**config.mk**
```make
export PLATFORM = asap7
export DESIGN_NAME = disc_scheduler
export DESIGN_NICKNAME = d
export VERILOG_FILES = /design/src/rtl/disc_sched_pkg.sv /design/src/rtl/rr_arb2.sv /design/src/rtl/disc_scheduler.sv
export SDC_FILE = /design/constraint.sdc
export NUM_CORES = 1
export LEC_CHECK = 0
export BUFFER_PORTS_ARGS = -buffer_cell BUFx2_ASAP7_75t_R
export CORE_UTILIZATION = 40
export CORNER = WC
export DETAILED_ROUTE_END_ITERATION = 6
export PLACE_DENSITY = 0.72
export SYNTH_ARGS = -nofsm -noshare
export SYNTH_HDL_FRONTEND = slang
export SYNTH_HIERARCHICAL = 1
export SYNTH_MINIMUM_KEEP_SIZE = 0
export SYNTH_SLANG_ARGS = --single-unit
```
**constraint.sdc**
```tcl
# times in ps, capacitances in fF
create_clock -name clk -period 1445 [get_ports clk]
set_input_delay 144.5 -clock clk [delete_from_list [all_inputs] [get_ports clk]]
set_output_delay 144.5 -clock clk [all_outputs]
set_load 1 [all_outputs]
```
**src/rtl/disc_sched_pkg.sv**
```systemverilog
`default_nettype none
// ============================================================================
// Module      : disc_sched_pkg
// Description : Shared types and constants for the discriminator scheduler.
//               Holds the FSM state encoding, the source identifiers, the
//               Q1.15 decision threshold, the image geometry and the
//               probability clamp helper.
// Ports       : none (package)
// Revision    : 1.0 - initial release
// ============================================================================
package disc_sched_pkg;

  typedef enum logic [1:0] {
    ST_IDLE = 2'd0,
    ST_EVAL = 2'd1,
    ST_RESP = 2'd2
  } state_t;

  localparam logic SRC_REAL = 1'b0;
  localparam logic SRC_FAKE = 1'b1;

  localparam logic [15:0] HALF_Q15 = 16'h4000;

  localparam int PIX_W = 16;
  localparam int NPIX  = 9;
  localparam int IMG_W = PIX_W * NPIX;

  // A probability below zero is meaningless; pin it to 0.0.
  function automatic logic [PIX_W-1:0] clamp_q15(input logic [PIX_W-1:0] v);
    return v[PIX_W-1] ? '0 : v;
  endfunction

endpackage
`default_nettype wire

```
**src/rtl/rr_arb2.sv**
```systemverilog
`default_nettype none
// ============================================================================
// Module      : rr_arb2
// Description : Two-way round-robin arbiter between the real and the fake
//               sample requester. Grants combinationally while enabled and
//               remembers the last granted source on each accept.
// Ports       : clk, rst_n     - clock, asynchronous active-low reset
//               en             - arbitration allowed this cycle
//               req_real/fake  - request lines
//               accept         - the granted request was taken this cycle
//               gnt_real/fake  - one-hot (or zero) grant
// Revision    : 1.0 - initial release
// ============================================================================
module rr_arb2
  import disc_sched_pkg::*;
(
  input  logic clk,
  input  logic rst_n,
  input  logic en,
  input  logic req_real,
  input  logic req_fake,
  input  logic accept,
  output logic gnt_real,
  output logic gnt_fake
);

  logic last_grant;

  always_comb begin
    gnt_real = 1'b0;
    gnt_fake = 1'b0;
    if (en) begin
      if (req_real && req_fake) begin
        // Contention: hand the slot to whoever did not get it last time.
        if (last_grant == SRC_FAKE) gnt_real = 1'b1;
        else                        gnt_fake = 1'b1;
      end else begin
        gnt_real = req_real;
        gnt_fake = req_fake;
      end
    end
  end

  // Resetting to "fake" makes real win the first contention.
  always_ff @(posedge clk or negedge rst_n) begin
    if (!rst_n) begin
      last_grant <= SRC_FAKE;
    end else if (accept) begin
      last_grant <= gnt_fake ? SRC_FAKE : SRC_REAL;
    end
  end

endmodule
`default_nettype wire

```
**src/rtl/disc_scheduler.sv**
```systemverilog
`default_nettype none
// ============================================================================
// Module      : disc_scheduler
// Description : Time-shares one combinational discriminator between a real
//               and a generator (fake) sample stream. One request in flight;
//               the image is registered onto disc_img, the probability is
//               captured after SETTLE_CYCLES, clamped, and returned on a
//               valid/ready response port. Keeps saturating statistics.
// Ports       : clk, rst_n                    - clock, async active-low reset
//               real_valid/ready/pix          - real sample request
//               fake_valid/ready/pix          - fake sample request
//               disc_img, disc_prob           - discriminator image / result
//               rsp_valid/ready/prob/src/is_real - response channel
//               clr_stats                     - synchronous statistics clear
//               cnt_real/fake/fooled          - saturating statistics
// Revision    : 1.0 - initial release
// ============================================================================
module disc_scheduler
  import disc_sched_pkg::*;
#(
  parameter int SETTLE_CYCLES = 1
) (
  input  logic             clk,
  input  logic             rst_n,
  input  logic             real_valid,
  output logic             real_ready,
  input  logic [IMG_W-1:0] real_pix,
  input  logic             fake_valid,
  output logic             fake_ready,
  input  logic [IMG_W-1:0] fake_pix,
  output logic [IMG_W-1:0] disc_img,
  input  logic [PIX_W-1:0] disc_prob,
  output logic             rsp_valid,
  input  logic             rsp_ready,
  output logic [PIX_W-1:0] rsp_prob,
  output logic             rsp_src,
  output logic             rsp_is_real,
  input  logic             clr_stats,
  output logic [15:0]      cnt_real,
  output logic [15:0]      cnt_fake,
  output logic [15:0]      cnt_fooled
);

  localparam logic [3:0] SETTLE_LAST = 4'(SETTLE_CYCLES - 1);

  state_t     state;
  state_t     state_nxt;
  logic [3:0] settle_cnt;
  logic       gnt_real;
  logic       gnt_fake;
  logic       accept;
  logic       capture;
  logic       rsp_hs;

  // Readies are also held low while reset is asserted.
  rr_arb2 u_arb (
    .clk      (clk),
    .rst_n    (rst_n),
    .en       (rst_n && (state == ST_IDLE)),
    .req_real (real_valid),
    .req_fake (fake_valid),
    .accept   (accept),
    .gnt_real (gnt_real),
    .gnt_fake (gnt_fake)
  );

  assign real_ready  = gnt_real;
  assign fake_ready  = gnt_fake;
  assign accept      = (real_valid && gnt_real) || (fake_valid && gnt_fake);
  assign capture     = (state == ST_EVAL) && (settle_cnt == SETTLE_LAST);
  assign rsp_hs      = rsp_valid && rsp_ready;
  assign rsp_is_real = (rsp_prob >= HALF_Q15);

  always_ff @(posedge clk or negedge rst_n) begin
    if (!rst_n) state <= ST_IDLE;
    else        state <= state_nxt;
  end

  always_comb begin
    state_nxt = state;
    case (state)
      ST_IDLE: if (accept)  state_nxt = ST_EVAL;
      ST_EVAL: if (capture) state_nxt = ST_RESP;
      ST_RESP: if (rsp_hs)  state_nxt = ST_IDLE;
      default:              state_nxt = ST_IDLE;
    endcase
  end

  // rsp_valid is registered: it rises one edge after the capture edge so the
  // response leaves through a flop, and it drops on the handshake edge.
  always_ff @(posedge clk or negedge rst_n) begin
    if (!rst_n) begin
      settle_cnt <= '0;
      disc_img   <= '0;
      rsp_src    <= SRC_REAL;
      rsp_prob   <= '0;
      rsp_valid  <= 1'b0;
    end else begin
      if (accept) begin
        disc_img   <= gnt_fake ? fake_pix : real_pix;
        rsp_src    <= gnt_fake ? SRC_FAKE : SRC_REAL;
        settle_cnt <= '0;
      end else if (state == ST_EVAL) begin
        settle_cnt <= settle_cnt + 4'd1;
      end
      if (capture) begin
        rsp_prob <= clamp_q15(disc_prob);
      end
      rsp_valid <= (state == ST_RESP) && !rsp_hs;
    end
  end

  always_ff @(posedge clk or negedge rst_n) begin
    if (!rst_n) begin
      cnt_real   <= '0;
      cnt_fake   <= '0;
      cnt_fooled <= '0;
    end else if (clr_stats) begin
      cnt_real   <= '0;
      cnt_fake   <= '0;
      cnt_fooled <= '0;
    end else if (rsp_hs) begin
      if (rsp_src == SRC_FAKE) begin
        if (cnt_fake != 16'hFFFF) cnt_fake <= cnt_fake + 16'd1;
        if (rsp_is_real && (cnt_fooled != 16'hFFFF)) cnt_fooled <= cnt_fooled + 16'd1;
      end else begin
        if (cnt_real != 16'hFFFF) cnt_real <= cnt_real + 16'd1;
      end
    end
  end

endmodule
`default_nettype wire

```
=== After elaboration in Yosys (flattened, before gate mapping) ===
Index checks and enable logic that the tools add are counted.
W data, S select, Z words.

* Reductions and logical operators: 22
* Multiplexer cells: 27
* Equality and inequality tests: 9
* $lt $le $gt $ge: 1
* Add/sub/neg operators: 4

{| class="wikitable"
|+ Operator list
! kind !! number
|-
| $mux W16 || 12
|-
| $mux W144 || 1
|-
| $add A16 B1 Y16 const B || 3
|-
| $ne A16 B16 Y1 const B || 3
|-
| $ge A16 B15 Y1 const B || 1
|-
| $mux W15 || 1
|-
| $reduce_and A3 Y1 || 4
|-
| $reduce_bool A2 Y1 || 6
|-
| $logic_and A1 B1 Y1 || 8
|-
| $mux W4 || 2
|-
| $mux W1 || 7
|-
| $mux W2 || 3
|-
| $ne A2 B2 Y1 const B || 3
|-
| $pmux W2 S3 || 1
|-
| $add A4 B1 Y4 const B || 1
|-
| $logic_not A4 Y1 || 1
|-
| $eq A2 B1 Y1 const B || 1
|-
| $eq A2 B2 Y1 const B || 1
|-
| $logic_not A2 Y1 || 1
|-
| $ne A2 B1 Y1 const B || 1
|-
| $logic_not A1 Y1 || 1
|-
| $logic_or A1 B1 Y1 || 1
|}

* Register bits: 217
* Output and inout bits: 213
* Logic and storage cells: 73
* Input bits: 310

=== Depth between registers and ports, before layout ===
Gate-level depths: netlist (run 1).

* Word-level depth: 7
* Mapped depth: 9
* Gate-level depth less buffers: 6

=== Modules after synthesis ===
The synthesis (run 1) kept the hierarchy.

{| class="wikitable"
|+ By module, submodules not included
! module !! instances !! seq. area each (um^2) !! area each (um^2) !! cells an instance
|-
| disc_scheduler || 1 || 81.502 || 173.196 || 1,322
|-
| rr_arb2 || 1 || 0.379 || 1.094 || 9
|}

=== Worst setup path after synthesis (run 1) ===
Ideal clock, no wire load.

* Kind: input to register
* Start point: input port rst_n
* End point: register disc_img[14]
* Cell stages on the path: 9
* Required time: 1,407.2 ps
* Library setup time: 37.8 ps
* Path buffers: 4
* Slack: 910.3 ps
* Arrival time: 496.9 ps
* Cells stage by stage: AND3x1 > OA211x2 > BUFx6f > BUFx2 > BUFx2 > BUFx2 > NAND2x1 > OA211x2 > AOI21x1

* Cells in the longest elaborated chain, start to end: 4

{| class="wikitable"
|+ Ends and longest elaborated chain
! element !! line !! RTL
|-
| start, declared || disc_scheduler.sv:24 || <nowiki>input logic rst_n,</nowiki>
|-
| $logic_and A1 B1 Y1 (*) || disc_scheduler.sv:59 || <nowiki>.en (rst_n && (state == ST_IDLE)),</nowiki>
|-
| $mux W1 (*) || rr_arb2.sv:32 || <nowiki>if (en) begin</nowiki>
|-
| net fake_ready || disc_scheduler.sv:29 || <nowiki>output logic fake_ready,</nowiki>
|-
| $logic_and A1 B1 Y1 || disc_scheduler.sv:69 || <nowiki>assign accept = (real_valid && gnt_real) || (fake_valid && gnt_fake);</nowiki>
|-
| $logic_or A1 B1 Y1 || disc_scheduler.sv:69 ||
|-
| end signal, assigned || disc_scheduler.sv:100 || <nowiki>disc_img <= gnt_fake ? fake_pix : real_pix;</nowiki>
|-
| end, declared || disc_scheduler.sv:31 || <nowiki>output logic [IMG_W-1:0] disc_img,</nowiki>
|}

The timed path passes the listed nets; every way through them passes the cells marked *.
A chain may end at the register's enable or synchronous reset.

=== Final worst setup path (run 1) ===
* Start point: register state[0]
* End point: output port fake_ready

* Cells in the longest elaborated chain, start to end: 3

{| class="wikitable"
|+ Ends and longest elaborated chain
! element !! line !! RTL
|-
| start, declared || disc_scheduler.sv:46 || <nowiki>state_t state;</nowiki>
|-
| start signal, assigned || disc_scheduler.sv:76 || <nowiki>else state <= state_nxt;</nowiki>
|-
| $logic_not A2 Y1 || disc_scheduler.sv:59 ||
|-
| $logic_and A1 B1 Y1 || disc_scheduler.sv:59 ||
|-
| $mux W1 || rr_arb2.sv:32 ||
|-
| end, declared || disc_scheduler.sv:29 ||
|}

Every way passes these cells.

==> run summary, run 1 <==
First-pass GRT wire length = 7200 µm
Sw frac = 0.339
1st-pass router iterations = 4
Initial DRC Count = 493
Pint = 388 µW
Worst reg-to-reg setup slack = 620 ps
Peak supply drop = 1.09 mV
Routed Antenna Nets = 0
Total GRT Usage = 0.105
CTS tree = done
Outcome = completed
Tmin final = 833 ps
Most common cell after layout, fill and taps aside = BUFx2
Chip height = 22.9 µm
Setup TNS Final = 0 ps
Avg Inst Size Synth = 0.131 µm²
Max Root-Sink Buffers = 3
Worst setup SP type = flip-flop
Clock skew = 12.6 ps
I/O Pins = 523
Final Cycle Share = 0.576
Max Cap Viol = 0
Synthesized area = 174 µm²
M3 WL = 2130 µm
WL final = 4700 µm
Comb pwr share = 0.368
Total grt overflow = 0
Slowest-stage cell, CP = BUFx2
Register area share after synthesis = 0.470
Sequential fraction of design power = 0.411
PnR worst setup slack = 612 ps
Detailed-placement wirelength estimate = 3620 µm
Max-slew violations = 0
Core Area = 433 µm²
I/O Buffers = 521
Clock Latency Late Sink = 149 ps
Gate Count Post-Synth = 1331
Grt peak-use layer = M2
# clock sinks = 216
M2 wire length = 1540 µm
M2 usage = 0.221
Layout Nets = 2329
# setup viols final = 0
Routability cong. = 0.599
#FFs+latches synth = 216
Die width = 22.9 µm
Critical R2R Launch = state[0]
M4 Usage GRT = 0.0533
Pre-CTS setup slack = 559 ps
M4 WL = 646 µm
Worst R2R End = disc_img[112]
# diodes = 0
WL/cell = 2.15 µm
Max incr delay on CP = 154 ps
CTS root buf = BUFx4
Worst-path cell chain = AND3x1, OA211x2, BUFx2, BUFx2
CTS Buf Count = 28
Worst-path fanout max = 40
Worst Path Arrival = 688 ps
R2R cell count = 7
CP dominant cell by count = BUFx2
Critical Path End Type = primary output
Core Rows = 77
Switching power = 200 µW
Largest net degree at the start of global routing = 97
Starting density of the core = 0.402
M3 Use GR = 0.195
Fmax = 1200 MHz
Leading cell types in the layout, fill and taps excluded = BUFx2, INVx1, DFFASRHQNx1, TIEHIx1, OA211x2
DR DRC count = 0
Hold crit path type = primary input to async pin
Die ar. = 523 µm²
Netlist cell types = 32
Clock transition at path regs = 23 ps
Share of cells above drive strength 1 = 0.386
Vias in the first global route = 13766
Area Overhead vs Synth = 31.1%
Leak = 2280 nW
Critical path type = flip-flop to primary output
CP Data Required Time = 1301 ps
Htree depth = 1
Vias/cell = 6.57
Worst-Margin Slew = 289 ps
P per Cell Area = 2580 nW/µm²
Final Hold Fails = 0
Slew headroom = 0.0968
Total of warnings raised by yosys = 33
Unrepaired setup endpoints after global routing = false
Via count = 14395
Clock Power Share = 0.220
-- final cells by class --
cell class	count	area (µm²)
Inverter	362	15.9
Fill cell	2316	205
Sequential cell	216	81.9
Clock buffer	48	7.74
Timing Repair Buffer	534	39.4
Tap cell	154	4.49
Multi-Input combinational cell	660	69.7
Tie cell	217	9.49
-- synth_stat cells --
library cell    n  area (µm²)
BUFx3           1      0.0875
INVx1         362        15.8
OR5x1           6       0.700
NAND2x1       155        13.6
OR4x1          12        1.22
XOR2x2          1       0.160
NOR3x1          7        1.12
NAND2x2         1       0.146
OAI21x1        17        1.98
AO21x2          1       0.102
AND5x1          1       0.117
BUFx6f          2       0.292
OR3x1          23        2.01
AOI22x1         1       0.146
AND3x1         38        3.32
TIELOx1         1      0.0437
OA21x2          6       0.612
TIEHIx1         2      0.0875
AND2x2          9       0.787
AO21x1         27        2.36
AND4x1          3       0.306
OR2x2          12        1.05
BUFx2          86        6.27
OA211x2       158        18.4
NOR2x1         10       0.875
BUFx5           1       0.117
XNOR2x2         9        1.44
AOI21x1       154        18.0
DFFASRHQNx1   216        81.9
AND4x2          4       0.467
OR5x2           2       0.262
AOI211x1        3       0.525
-- power groups by stage --
stage                     clock [mW]  combinational [mW]  sequential, mW
after detailed placement           0               0.219           0.245
after global placement             0               0.217           0.245
after CTS                      0.132               0.219           0.243
after floorplan                    0               0.136           0.239
final                          0.130               0.217           0.243
after global routing           0.137               0.231           0.246
-- metal layers --
metal,vias up,share of wire
M3,1076,0.45
M7,-,0
M1,5375,-
M5,0,0.083
M4,358,0.14
M2,7586,0.33
M6,0,0
-- worst max-delay path, delay by kind of cell (launching register included) --
kind | cells | cell delay (ps)
buf+inv | 2 | 223
compound gates | 1 | 126
flops | 1 | 114
simple gates | 1 | 57
-- registers in the layout, indices dropped and copies added, names as in the netlist --
register	count
rsp_valid	1
rsp_prob	15
cnt_fake	16
disc_img	144
cnt_fooled	16
u_arb/last_grant	1
settle_cnt	4
state	2
cnt_real	16
rsp_src	1
-- stage by stage --
step	hold WS (ps)	total power [mW]	cells	area (µm²)	util
final	18.0	0.590	2191	229	0.527
after global placement	82.7	0.461	2142	221	0.509
after detailed placement	83.4	0.464	2142	221	0.509
after global routing	5.35	0.615	2191	229	0.527
after CTS	13.5	0.594	2191	229	0.527
after floorplan	80.7	0.374	1545	184	-
-- how the worst max path moves through the flow --
stage	startpoint	endpoint	slack (ps)	cells past startpoint
global route	state[0]	fake_ready	576	4
CTS	state[0]	fake_ready	613	4
detailed placement	rst_n	disc_img[0]	559	8
global placement	rst_n	disc_img[134]	574	8
floorplan	rst_n	disc_img[14]	910	9
finish	state[0]	fake_ready	612	4
-- cells by family (layout without fill, tap and decap cells) --
group           after synthesis  in the layout  synth area share
buf+inv                     452            944             0.130
compound gates              367            367             0.242
simple gates                283            283             0.149
flops                       216            216             0.470
xor+xnor                     10             10           0.00920
other cells                   3            217          0.000753
-- timing repair --
item / CTS / global route
setup buffers: 0 / 0
gates resized for setup: 0 / 0
endpoints found under the hold margin: 20 / 0
hold buffers: 1 / 0
No activity file was read; power rests on OpenSTA's default activity.
==> run 2, diff against run 1 <==
- clock period: 1445 -> 770 ps (I/O delays scaled with it)
==> run summary, run 2 (synthesis gave the netlist of run 1 again) <==
Worst setup SP type = flip-flop
Final Hold Fails = 0 (unchanged)
WL/cell = 2.01 µm (-6.6%)
M3 WL = 2500 µm (+17%)
CP Data Required Time = 693 ps (-608 ps)
Routed Antenna Nets = 0 (unchanged)
M4 WL = 695 µm (+7.6%)
Peak supply drop = 2.58 mV (+140%)
WP buf/inv = 3 (+1)
CTS root buf = BUFx4
Vias/cell = 6.41 (-2.4%)
# diodes = 0 (unchanged)
Worst-Margin Slew = 312 ps (+22.8 ps)
Pre-CTS setup slack = 115 ps (-444 ps)
Chip height = 22.9 µm (unchanged)
Hold crit path type = primary input to flip-flop
Htree depth = 1 (unchanged)
Layout Nets = 2735 (+17%)
Total GRT Usage = 0.113 (+0.00828)
Die ar. = 523 µm² (unchanged)
Max-slew violations = 0 (unchanged)
First-pass GRT wire length = 7820 µm (+8.5%)
DR DRC count = 0 (unchanged)
PnR worst setup slack = 13.9 ps (-598 ps)
Core Rows = 77 (unchanged)
Max incr delay on CP = 114 ps (-40 ps)
M2 wire length = 1640 µm (+6.7%)
Slew headroom = 0.0256 (-0.0712)
Clock Latency Late Sink = 147 ps (-3 ps)
Total grt overflow = 0 (unchanged)
Leak = 2820 nW (+23%)
Final Cycle Share = 0.982
Setup TNS Final = 0 ps (unchanged)
Fmax = 1320 MHz
Die width = 22.9 µm (unchanged)
CTS Buf Count = 29 (+3.6%)
Clock transition at path regs = 23 ps (about the same)
# setup viols final = 0 (unchanged)
# clock sinks = 216 (unchanged)
Critical Path End Type = primary output
Hold_sp = real_pix[108]
Max Cap Viol = 0 (unchanged)
Worst reg-to-reg setup slack = 81 ps (-540 ps)
Critical path type = flip-flop to primary output
Area Overhead vs Synth = 48.0%
Worst Path Arrival = 679 ps (-9 ps)
Worst-path cell chain = AND3x1, OA211x2, BUFx5, BUFx10, BUFx2
Largest net degree at the start of global routing = 97 (unchanged)
I/O Buffers = 521 (unchanged)
Initial DRC Count = 391 (-21%)
Routability cong. = 0.623 (+3.9%)
CTS tree = done
Multi-input gate area = 69.7 µm² (unchanged)
R2R cell count = 8 (+1)
Max Root-Sink Buffers = 3 (unchanged)
M3 Use GR = 0.226 (+0.0311)
Outcome = completed
Detailed-placement wirelength estimate = 3630 µm (+0.11%)
Post-CTS Setup Repair Bufs = 0 (unchanged)
Core Area = 433 µm² (unchanged)
# fillers = 2059 (-11%)
Share of cells above drive strength 1 = 0.488 (+0.102)
Register Area = 81.9 µm² (unchanged)
1st-pass router iterations = 4 (unchanged)
Grt peak-use layer = M2
Max reg flops = 144 (unchanged)
WL final = 5210 µm (+11%)
CP delay by family, top = buffers and inverters
Worst Hold Depth = 5
Via count = 16648 (+16%)
Vias in the first global route = 15483 (+12%)
Slowest-stage cell, CP = DFFASRHQNx1
Critical R2R Launch = state[0]
Layout Utilization = 0.595 (+0.0679)
Clock skew = 11.8 ps (-0.830 ps)
Starting density of the core = 0.402 (unchanged)
M2 usage = 0.231 (+0.0101)
Most common cell after layout, fill and taps aside = BUFx2
M4 Usage GRT = 0.0514 (-0.00191)
Tmin final = 756 ps
Worst-path fanout max = 96 (+140%)
Worst R2R End = disc_img[66]
I/O Pins = 523 (unchanged)
Reg with most FFs = disc_img
Worst Hold End = disc_img[108]
P per Cell Area = 4470 nW/µm² (+73%)
Leading cell types in the layout, fill and taps excluded = BUFx2, INVx1, DFFASRHQNx1, TIEHIx1, OA211x2
## run 2: cell types whose count changed in the layout (fill, tap and decap cells not counted)
cell,before,now
BUFx10,4,3
BUFx2,532,933
BUFx24,1,0
BUFx3,3,4
BUFx5,4,5
BUFx6f,2,1
BUFx8,33,36
INVx3,0,2
INVx5,0,1
## run 2: how the worst max path moves through the flow
stage                    end  slack (ps)  cells past startpoint  startpoint
2_1_floorplan   disc_img[14]         267                      9    state[0]
3_3_place_gp   disc_img[112]         124                      8       rst_n
3_5_place_dp   disc_img[111]         115                      8       rst_n
4_1_cts           fake_ready           6                      5    state[0]
5_1_grt           fake_ready          -2                      5    state[0]
6_report          fake_ready          14                      5    state[0]
## run 2: routing by layer
layer | share of wire | up-vias
M1 | - | 6187
M2 | 0.32 | 8715
M3 | 0.48 | 1373
M4 | 0.13 | 361
M5 | 0.069 | 8
M6 | 0 | 4
M7 | 0.0023 | -
## run 2: worst reg2reg max path: stages, from the launching register on
cell,delay (ps)
DFFASRHQNx1,114
AND3x1,53
OA211x2,45
BUFx5,104
BUFx3,167
NAND2x1,40
OA211x2,63
BUFx2,34
AOI21x1,22
## run 2: repair_timing
item / in CTS / in global routing
hold buffers: 335 / 69
gates resized for setup: 0 / 2
setup endpoints to repair: 0 / 1
hold endpoints to repair: 195 / 69
## run 2: cell type report
cell class,count,share of cell area
timing repair buffer,939,0.268
clock buffer,46,0.0282
clock inverter,3,0.000961
tie,217,0.0368
inverter,362,0.0615
sequential,216,0.317
multi-input combinational,660,0.270
tap,154,0.0174
## run 2: where the power goes
group | internal (mW) | total [mW] | switching, mW
combinational | 0.234 | 0.460 | 0.224
sequential | 0.381 | 0.457 | 0.0758
clock | 0.141 | 0.237 | 0.0963
total | 0.755 | 1.15 | 0.396
## run 2: stage by stage
| stage | cell area (µm²) | hold slack (ps) | instances | power (mW) |
|---|---|---|---|---|
| after floorplan | 184 | 34.2 | 1545 | 0.701 |
| after global placement | 221 | 83.3 | 2144 | 0.864 |
| after detailed placement | 221 | 83.6 | 2144 | 0.868 |
| after CTS | 253 | 0.0251 | 2528 | 1.15 |
| after global routing | 258 | 0.0130 | 2597 | 1.20 |
| final | 258 | 11.2 | 2597 | 1.15 |
